### config.mk
export PLATFORM = asap7
export DESIGN_NAME = slice_serial_adder
export DESIGN_NICKNAME = d
export VERILOG_FILES = /design/src/rtl/clb_pkg.sv /design/src/rtl/slice_serial_adder_carry_chain.sv /design/src/rtl/slice_serial_adder.sv
export SDC_FILE = /design/constraint.sdc
export NUM_CORES = 1
export LEC_CHECK = 0
export ABC_AREA = 1
export BUFFER_PORTS_ARGS = -buffer_cell BUFx4_ASAP7_75t_R
export CORE_MARGIN = 1.2
export CORE_UTILIZATION = 55
export CORNER = BC
export DETAILED_ROUTE_END_ITERATION = 10
export GPL_TIMING_DRIVEN = 1
export PLACE_DENSITY_LB_ADDON = 0.08
export REMOVE_ABC_BUFFERS = 1
export SLEW_MARGIN = 15
export SYNTH_ARGS = -nofsm -noshare
export SYNTH_HDL_FRONTEND = slang
export SYNTH_SLANG_ARGS = --single-unit
### constraint.sdc
# times in ps, capacitances in fF
create_clock -name clk -period 420 [get_ports clk]
set_clock_uncertainty 10 [all_clocks]
set_input_delay 42 -clock clk [delete_from_list [all_inputs] [get_ports clk]]
set_output_delay 42 -clock clk [all_outputs]
set_load 10 [all_outputs]
### src/rtl/clb_pkg.sv
// Shared definitions for the serial carry-chain adder: FSM state encoding and default slice width.
package clb_pkg;

   typedef enum logic [1:0] {
      ST_IDLE = 2'd0,
      ST_RUN  = 2'd1,
      ST_DONE = 2'd2
   } state_e;

   localparam int SLICE_W_DEF = 4;

endpackage : clb_pkg

### src/rtl/slice_serial_adder_carry_chain.sv
// Ripple carry chain of INPUTS propagate/generate stages, modelled on the CLB carry primitive.
module carry_chain #(
   parameter int INPUTS = 4
) (
   input  logic [INPUTS-1:0] p,
   input  logic [INPUTS-1:0] g,
   input  logic              ci,
   output logic [INPUTS-1:0] s,
   output logic              co
);

   logic [INPUTS:0] c;

   always_comb begin
      c    = '0;
      c[0] = ci;
      for (int i = 0; i < INPUTS; i++) begin
         c[i+1] = g[i] | (p[i] & c[i]);
      end
   end

   assign s  = p ^ c[INPUTS-1:0];
   assign co = c[INPUTS];

endmodule : carry_chain

### src/rtl/slice_serial_adder.sv
// Multi-cycle adder: one SLICE_W-bit carry-chain pass per clock between valid/ready interfaces.
// Optional SUBTRACT_EN adds a sub input selecting a - b (two's complement, co=1 means no borrow).
module slice_serial_adder
   import clb_pkg::*;
#(
   parameter int WIDTH   = 16,
   parameter int SLICE_W = SLICE_W_DEF
) (
   input  logic             clk,
   input  logic             rst,
   input  logic             in_valid,
   output logic             in_ready,
   input  logic [WIDTH-1:0] a,
   input  logic [WIDTH-1:0] b,
   input  logic             ci,
`ifdef SUBTRACT_EN
   input  logic             sub,
`endif
   output logic             out_valid,
   input  logic             out_ready,
   output logic [WIDTH-1:0] sum,
   output logic             co
);

   localparam int NSLICES = WIDTH / SLICE_W;
   localparam int IDX_W   = (NSLICES > 1) ? $clog2(NSLICES) : 1;
   localparam logic [IDX_W-1:0] LAST_IDX = IDX_W'(NSLICES - 1);

   generate
      if ((WIDTH % SLICE_W) != 0 || NSLICES < 1) begin : g_bad_width
         $error("WIDTH must be a non-zero multiple of SLICE_W");
      end
   endgenerate

   state_e             state_q, state_d;
   logic [IDX_W-1:0]   idx_q, idx_d;
   logic               carry_q, carry_d;
   logic [WIDTH-1:0]   a_q, a_d;
   logic [WIDTH-1:0]   b_q, b_d;
   logic [WIDTH-1:0]   sum_q, sum_d;
   logic               co_q, co_d;

   logic [SLICE_W-1:0] a_sl, b_sl, s_sl;
   logic               chain_co;

   // b_q already holds the inverted operand when subtracting, so the slice path is add-only.
   always_comb begin
      a_sl = a_q[idx_q*SLICE_W +: SLICE_W];
      b_sl = b_q[idx_q*SLICE_W +: SLICE_W];
   end

   carry_chain #(
      .INPUTS (SLICE_W)
   ) u_chain (
      .p  (a_sl ^ b_sl),
      .g  (a_sl & b_sl),
      .ci (carry_q),
      .s  (s_sl),
      .co (chain_co)
   );

   always_comb begin
      state_d = state_q;
      idx_d   = idx_q;
      carry_d = carry_q;
      a_d     = a_q;
      b_d     = b_q;
      sum_d   = sum_q;
      co_d    = co_q;
      case (state_q)
         ST_IDLE: begin
            if (in_valid) begin
               a_d     = a;
               b_d     = b;
               carry_d = ci;
`ifdef SUBTRACT_EN
               if (sub) begin
                  b_d     = ~b;
                  carry_d = 1'b1;
               end
`endif
               idx_d   = '0;
               state_d = ST_RUN;
            end
         end
         ST_RUN: begin
            sum_d[idx_q*SLICE_W +: SLICE_W] = s_sl;
            carry_d = chain_co;
            idx_d   = idx_q + IDX_W'(1);
            if (idx_q == LAST_IDX) begin
               co_d    = chain_co;
               state_d = ST_DONE;
            end
         end
         ST_DONE: begin
            if (out_ready) begin
               state_d = ST_IDLE;
            end
         end
         default: state_d = ST_IDLE;
      endcase
   end

   always_ff @(posedge clk) begin
      if (rst) begin
         state_q <= ST_IDLE;
         idx_q   <= '0;
         carry_q <= 1'b0;
         sum_q   <= '0;
         co_q    <= 1'b0;
      end else begin
         state_q <= state_d;
         idx_q   <= idx_d;
         carry_q <= carry_d;
         sum_q   <= sum_d;
         co_q    <= co_d;
      end
   end

   // Operand registers are only meaningful after a capture, so they carry no reset.
   always_ff @(posedge clk) begin
      a_q <= a_d;
      b_q <= b_d;
   end

   assign in_ready  = (state_q == ST_IDLE) && !rst;
   assign out_valid = (state_q == ST_DONE);
   assign sum       = sum_q;
   assign co        = co_q;

endmodule : slice_serial_adder

==> flow_metrics.tcl, run 1 <==
set metrics [dict create \
    max_freq_mhz 2830 \
    fin_cells 414 \
    p_switching_mw 0.190 \
    syn_area_sq_um 40.6 \
    grt_pass1_wl_mm 1.07 \
    gp_congestion 0.579 \
    power_density_nw_per_um2 11400 \
    seqPwrFrac 0.448 \
    die_area_sq_um 121 \
    postCtsSetupBuffers 0 \
    r2r_slack_ps 67 \
    avgRoutedWirePerCell_um 1.45 \
    tns_ps 0 \
    wirelength_um 599 \
    nNetsFinal 392 \
    p_comb_frac 0.307 \
    period_share 0.841 \
    whs_ps 2.89 \
    routed-via-count 2377 \
    layout_commonest_cell "INVx1" \
    vdd_drop_max_v 0.00313 \
    clk_pin_slew_ps 36 \
    holdCritPathClass "in -> reg" \
    slew_headroom 0.576 \
    core_area_sq_um 71.4 \
    dp.final_hpwl_um 487 \
    overflow 0 \
    worstSetupStartpointType "flop" \
    viasPerCell 5.74 \
    rsz0062_at_grt "false" \
    synth-warning-count 1 \
    cap_viol_max_count 0 \
    end_kind "flop" \
    cts.root.buffer_cell "BUFx2" \
    crit_type "reg -> reg" \
    die_width_um 11.0 \
    ys_types 24 \
    synthCells 303 \
    drv_slew 0 \
    cts_tree "built" \
    grt_pass1_vias 2512 \
    drc 0 \
    num_rows 31 \
    cts.sinks 54 \
    final_cell_mix "57 x INVx1, 55 x BUFx4, 54 x DFFHQNx1, 49 x AOI21x1, 39 x NOR2x1" \
    grt_max_degree 40 \
    avgSynthCellArea_sq_um 0.134 \
    globalRouteTotalUtil 0.0665 \
    io_pins 56 \
    drtAntennaViolNets 0 \
    synth-seq-cells 54 \
    period_minus_slack_ps 353 \
    n_antenna_cell 0 \
    final-setup-viol-count 0 \
    syn2layout_area_growth_pct 16.7 \
    die_y_um 11.0 \
    firstDrtPassIters 3 \
    clkLatencyLatePin_ps 43 \
    status "finished, final reports clean" \
    p_clk_frac 0.245 \
    port_buffers 55 \
    cts-htree-levels 2 \
    hold_viol 0 \
    initialDrtViolationCount 32 \
    swShare 0.351 \
    cellInternalPower_mw 0.351 \
    crit_required_ps 441 \
    start_util 0.569 \
    ys_seq_area_frac 0.387 \
    leakagePower_nw 27.7 \
    cp.arrival_ps 374 \
    cts_buffer_depth 2 \
    final_layout_size_suffix_gt1_frac 0.244 \
    dp.cells 406 \
    tightest_slew_ps 136 \
    ctsHoldBuffers 0 \
    cts_made_buffers 5 \
    postCtsResizedCells 0 \
    fillers 402 \
    cp_max_fo 9 \
]
through the flow:
stage                     worst slack [ps]  instance area, sq um  power, mW   util
after floorplan                       70.1                  38.6      0.384      -
after global placement                77.6                  46.3      0.417  0.648
after detailed placement              71.2                  46.3      0.418  0.648
after CTS                             66.6                  47.4      0.545  0.664
after global routing                  51.2                  47.4      0.558  0.664
final                                 67.0                  47.4      0.541  0.664
flip-flops by register name, indices dropped and copies added, names as in the netlist:
| signal | flops |
|---|---|
| state_q | 2 |
| idx_q | 2 |
| co | 1 |
| sum | 16 |
| b_q | 16 |
| carry_q | 1 |
| a_q | 16 |
routing by layer:
| metal | global-route usage | vias to the layer above | wire (um) |
|---|---|---|---|
| M1 | - | 1035 | - |
| M2 | 0.145 | 1209 | 237 |
| M3 | 0.130 | 100 | 287 |
| M4 | 0.0240 | 33 | 40 |
| M5 | 0.0259 | 0 | 33 |
| M6 | 0 | 0 | 0 |
| M7 | 0 | - | 0 |
power groups by stage:
stage	logic, mW	clock network, mW	registers (mW)
2_1_floorplan	0.136	0	0.248
3_3_place_gp	0.167	0	0.250
3_5_place_dp	0.168	0	0.250
4_1_cts	0.168	0.134	0.243
5_1_grt	0.175	0.139	0.244
6_report	0.166	0.133	0.243
logic make-up after synthesis:
family                     after synthesis  synth area share
AOI/OAI and AO/OA                       85             0.254
adders and majority gates                4            0.0201
buffers and inverters                   77             0.117
DFF                                     54             0.387
and+or+nand+nor                         83             0.221
worst max-delay path, stage by stage (launching register included):
cell      delay [ps]
DFFHQNx1          70
NOR2x2            37
INVx1             28
OAI22x1           15
NOR2x1            13
FAx1              19
FAx1              20
INVx1             14
FAx1              17
INVx1             13
FAx1              38
INVx1             23
NAND3x1           11
AOI21x1           11
cells in the mapped netlist (all sizes together):
cell type	n	share of area
INV	61	0.067
DFFHQN	54	0.39
AOI21	49	0.14
NOR2	45	0.11
OAI21	20	0.057
BUF	16	0.050
NAND2	15	0.038
AOI22	13	0.047
NAND3	13	0.051
AND2	7	0.016
FA	4	0.020
NOR3	2	0.0079
OAI22	2	0.0072
AND3	1	0.0022
AO21	1	0.0022
final timing paths:
kind,cells after the start,startpoint,to
max,13,idx_q[1],sum[3]
min,3,a[14],a_q[14]
max reg2reg,13,idx_q[1],sum[3]
min reg2reg,1,b_q[2],b_q[2]
area by class of cell:
cell class,instances,area [sq um],share of cell area
Multi-Input combinational cell,172,20.1,0.425
Sequential cell,54,15.7,0.332
Timing Repair Buffer,57,5.85,0.123
Inverter,61,2.74,0.0578
Tap cell,62,1.81,0.0381
Clock buffer,8,1.15,0.0243
Power figures use the tool's default switching activity.
==> inputs of run 2 (changes only) <==
Settings changed: ABC_AREA 1 to 0.
Clock period 420 ps to 360 ps, I/O delays scaled along.
==> run 2 against run 1 <==
  * Combinational power down 3%
  * Sequential power up 14%
  * Critical path depth down 1
  * Routed wire length up 1.3%
  * Via count up 6.0%
  * Cell count up 0.24%
==> flow_metrics.tcl, run 2 <==
set metrics [dict create \
    status "finished, final reports clean" \
    endpoint "sum[7]" \
    ys_seq_area_frac 0.441 \
    wirelength_um 607 \
    power_density_nw_per_um2 12000 \
    cp.depth 12 \
    num_rows 29 \
    worstSetupStartpoint "idx_q[1]" \
    clk_pin_slew_ps 34 \
    overflow 0 \
    end_kind "flop" \
    cts.root.buffer_cell "BUFx2" \
    n_antenna_cell 0 \
    period_minus_slack_ps 330 \
    syn_area_sq_um 35.7 \
    cp.arrival_ps 354 \
    grt_pass1_vias 2381 \
    viasPerCell 6.07 \
    whs_ps 3.34 \
    dp.final_hpwl_um 433 \
    die_width_um 10.5 \
    cts_tree "built" \
    crit_slowest_cell "DFFHQNx1" \
    die_area_sq_um 109 \
    core_area_sq_um 62.6 \
    port_buffers 55 \
    grt_pass1_wl_mm 1.00 \
    crit_required_ps 384 \
    r2r_end "sum[7]" \
    max_freq_mhz 3030 \
    drc 0 \
    tns_ps 0 \
    path_buf_inv 4 \
    cp_max_fo 9 \
    dp.cells 375 \
    avgRoutedWirePerCell_um 1.46 \
    path_delay_family "adder cells" \
    leakagePower_nw 27.5 \
    holdCritPathClass "in -> reg" \
    vdd_drop_max_v 0.00271 \
    tightest_slew_ps 112 \
    ys.flop_type "DFFHQNx1" \
    grt_max_degree 34 \
    syn2layout_area_growth_pct 24.8 \
    cts_made_buffers 5 \
    async_flop_share 0 \
    clkLatencyLatePin_ps 43 \
    synth-warning-count 1 \
    io_pins 56 \
    path_cells "INVx1 > AO21x1 > OR2x2 > OA21x2 > FAx1 > FAx1 > INVx1 > FAx1 > INVx1 > FAx1 > INVx1 > OA211x2" \
    slew_headroom 0.649 \
    final-setup-viol-count 0 \
    final_cell_mix "55 x BUFx4, 54 x DFFHQNx1, 42 x AO21x1, 40 x BUFx2" \
    r2r_slack_ps 30 \
    routed-via-count 2520 \
    synth.most_common_cell "DFFHQNx1" \
    layout_commonest_cell "BUFx4" \
    cts_buffer_depth 2 \
    avgSynthCellArea_sq_um 0.129 \
    cp_slowest_stage_delay_ps 54 \
    gp_congestion 0.523 \
    rr_startpoint "idx_q[1]" \
    drv_slew 0 \
    ys_types 25 \
    postCtsResizedCells 0 \
    globalRouteTotalUtil 0.0688 \
    synthCells 277 \
    yosysTopAreaCellShare 0.441 \
    ff2ff_path_depth 12 \
    rsz0062_at_grt "false" \
    fin_cells 415 \
    die_y_um 10.5 \
    final_layout_size_suffix_gt1_frac 0.434 \
    start_util 0.571 \
    synth_top_area_cell "DFFHQNx1" \
    hold_viol 0 \
    initialDrtViolationCount 72 \
    synth_area_leaders "DFFHQNx1 44%, AO21x1 10%, NOR2x1 8.1%" \
    nNetsFinal 398 \
    firstDrtPassIters 2 \
    period_share 0.916 \
    crit_type "reg -> reg" \
    cap_viol_max_count 0 \
    cts.sinks 54 \
    postCtsSetupBuffers 0 \
    synth-seq-cells 54 \
    drtAntennaViolNets 0 \
    cts-htree-levels 2 \
    worstSetupStartpointType "flop" \
    synth_common_cells "54 x DFFHQNx1, 42 x AO21x1, 33 x INVx1, 33 x NOR2x1, 24 x OA211x2" \
]
-- run 2: kinds of logic (layout without fill, tap and decap cells) --
family | Yosys count | count (layout) | synth area share
flops | 54 | 54 | 0.441
fa+ha+maj | 4 | 4 | 0.0229
buf+inv | 54 | 134 | 0.0955
simple gates | 83 | 83 | 0.209
compound gates | 82 | 82 | 0.232
-- run 2: what timing repair did --
item | CTS | global route
hold buffers | 27 | 6
hold endpoints to repair | 29 | 6
setup endpoints to repair | 0 | 0
-- run 2: how the worst min path moves through the flow --
stage | start | to | slack (ps) | cells after the start
2_1_floorplan | rst | state_q[1] | 21 | 1
3_3_place_gp | a_q[9] | a_q[9] | 39 | 2
3_5_place_dp | a_q[0] | a_q[0] | 38 | 2
4_1_cts | a[14] | a_q[14] | 0.02 | 2
5_1_grt | out_ready | state_q[1] | 2 | 3
6_report | out_ready | state_q[1] | 3 | 3
-- run 2: through the flow --
| step | cell area, sq um | total power, mW | worst slack (ps) | utilization |
|---|---|---|---|---|
| after CTS | 44.1 | 0.532 | 30.0 | 0.705 |
| after floorplan | 33.8 | 0.407 | -26.6 | - |
| after detailed placement | 41.7 | 0.440 | 29.8 | 0.666 |
| final | 44.6 | 0.533 | 30.4 | 0.712 |
| after global routing | 44.6 | 0.548 | 16.8 | 0.712 |
| after global placement | 41.7 | 0.440 | 35.4 | 0.666 |
-- run 2: worst reg2reg max path, stage by stage, from the launching register on --
cell      delay [ps]
DFFHQNx1          54
INVx1             37
AO21x1            20
OR2x2             13
OA21x2            18
FAx1              19
FAx1              20
INVx1             14
FAx1              18
INVx1             13
FAx1              46
INVx1             18
OA211x2           23
-- run 2: final cells by class --
cell class                      count  area [sq um]
Clock buffer                        7         0.510
Fill cell                         353          18.0
Inverter                           34          1.53
Multi-Input combinational cell    169          16.6
Sequential cell                    54          15.7
Tap cell                           58          1.69
Timing Repair Buffer               93          8.51
-- run 2: layer usage --
| layer | global-route usage | vias up | routed length [um] |
|---|---|---|---|
| M1 | - | 1050 | - |
| M2 | 0.160 | 1317 | 247 |
| M3 | 0.121 | 121 | 280 |
| M4 | 0.0216 | 32 | 42 |
| M5 | 0.0364 | 0 | 37 |
| M6 | 0 | 0 | 0 |
| M7 | 0 | - | 0 |
-- run 2: power breakdown --
| part | switching, mW | leakage, nW | internal, mW | total, mW |
|---|---|---|---|---|
| Combinational | 0.0807 | 18.6 | 0.0806 | 0.161 |
| Sequential | 0.0190 | 8.57 | 0.259 | 0.278 |
| Clock | 0.0679 | 0.304 | 0.0261 | 0.0940 |
| Total | 0.168 | 27.4 | 0.366 | 0.533 |
==> inputs of run 3 (changes only) <==
Settings changed: SETUP_SLACK_MARGIN from default to 50.0.
==> run 3 against run 2 <==
  * Total power rose by 1.6%
  * Via count rose by 0.48%
  * Largest power group unchanged
  * Combinational power rose by 6%
  * Cell count rose by 0.96%
  * First-iteration DRC count rose by 1.4%
==> flow_metrics.tcl, run 3 (synthesis gave the netlist of run 2 again) <==
set metrics [dict create \
    status "finished, final reports clean" \
    viasPerCell 6.04 \
    rsz0062_at_grt "true" \
    cts_made_buffers 5 \
    end_kind "flop" \
    path_cells "BUFx3 > AND2x2 > AO21x1 > OR2x2 > OA21x2 > FAx1 > FAx1 > INVx1 > FAx1 > INVx1 > FAx1 > BUFx3 > NAND2x1 > OA211x2" \
    port_buffers 55 \
    die_y_um 10.5 \
    cp.arrival_ps 328 \
    max_freq_mhz 3280 \
    cts_tree "built" \
    globalRouteTotalUtil 0.0690 \
    tns_ps 0 \
    cts-htree-levels 2 \
    die_width_um 10.5 \
    io_pins 56 \
    cts_buffer_depth 2 \
    cp_slowest_stage_delay_ps 53 \
    num_rows 29 \
    overflow 0 \
    cp_max_fo 4 \
    crit_slowest_cell "DFFHQNx2" \
    period_minus_slack_ps 305 \
    cap_viol_max_count 0 \
    clkLatencyLatePin_ps 43 \
    wirelength_um 612 \
    worstSetupStartpointType "flop" \
    power_density_nw_per_um2 12000 \
    start_util 0.571 \
    die_area_sq_um 109 \
    clk_pin_slew_ps 34 \
    dp.final_hpwl_um 433 \
    grt_max_degree 34 \
    cts.root.buffer_cell "BUFx2" \
    drtAntennaViolNets 0 \
    core_area_sq_um 62.6 \
    grt_pass1_wl_mm 1.01 \
    period_share 0.847 \
    nNetsFinal 402 \
    syn2layout_area_growth_pct 26.2 \
    path_buf_inv 4 \
    routed-via-count 2532 \
    crit_type "reg -> reg" \
    slew_headroom 0.649 \
    tightest_slew_ps 112 \
    n_antenna_cell 0 \
    final_cell_mix "55 x BUFx4, 53 x DFFHQNx1, 42 x AO21x1, 40 x BUFx2, 33 x NOR2x1" \
    crit_required_ps 384 \
    leakagePower_nw 28.2 \
    holdCritPathClass "in -> reg" \
    firstDrtPassIters 2 \
    drc 0 \
    layout_commonest_cell "BUFx4" \
    fin_util 0.720 \
    path_common_cell "FAx1" \
    initialDrtViolationCount 73 \
    final-setup-viol-count 0 \
    cts.sinks 54 \
    hold_viol 0 \
    gp_congestion 0.523 \
    final_layout_size_suffix_gt1_frac 0.449 \
    path_delay_family "adder cells" \
    avgRoutedWirePerCell_um 1.46 \
    vdd_drop_max_v 0.00278 \
    drv_slew 0 \
    grt_pass1_vias 2396 \
]
-- run 3: cell types whose count changed in the layout (fill, tap and decap cells not counted), sizes merged --
cell  delta
BUF      +4
-- run 3: area by class of cell --
type / count / area, sq um
clock buffer: 7 / 0.510
fill: 354 / 17.5
inverter: 34 / 1.56
multi-input combinational: 169 / 16.6
sequential: 54 / 15.8
tap: 58 / 1.69
timing repair buffer: 97 / 8.92
-- run 3: path summary, 6_finish.rpt --
path,slack (ps),cells past startpoint,end,from
hold reg to reg,39,2,a_q[0],a_q[0]
setup / recovery,55,14,sum[3],idx_q[1]
hold / removal,3,3,state_q[1],out_ready
setup reg to reg,55,14,sum[3],idx_q[1]
-- run 3: metal layers --
layer | share of wire | vias up | track usage | wire (um)
M2 | 0.41 | 1329 | 0.161 | 251
M6 | 0 | 0 | 0 | 0
M7 | 0 | - | 0 | 0
M5 | 0.060 | 0 | 0.0364 | 37
M4 | 0.069 | 30 | 0.0216 | 42
M3 | 0.46 | 115 | 0.122 | 281
M1 | - | 1058 | - | -
-- run 3: where the power goes --
part / switching, mW / internal (mW) / leakage (nW)
clock: 0.0677 / 0.0261 / 0.304
sequential: 0.0192 / 0.259 / 8.61
combinational: 0.0830 / 0.0868 / 19.3
total: 0.170 / 0.372 / 28.2
-- run 3: stage by stage --
step | hold slack (ps) | total power [mW] | setup slack, ps | instances | instance area, sq um
after global placement | 38.9 | 0.440 | 35.4 | 375 | 41.7
after detailed placement | 38.4 | 0.440 | 29.8 | 375 | 41.7
after CTS | 0.0217 | 0.539 | 52.2 | 413 | 44.5
final | 3.35 | 0.542 | 55.1 | 419 | 45.1
after global routing | 1.78 | 0.557 | 45.3 | 419 | 45.1
after floorplan | 20.7 | 0.407 | -26.6 | 257 | 33.8
-- run 3: repair_timing --
action                                  in CTS  in global routing
endpoints found under the setup margin       5                  4
hold buffers                                27                  6
gates resized for setup                      2                  3
pin swaps                                    1                  6
hold endpoints to repair                    29                  6
setup buffers                                4                  0
-- run 3: worst min-delay path, stage by stage --
cell,delay (ps)
BUFx4,15
OR3x2,12
AOI21x1,6
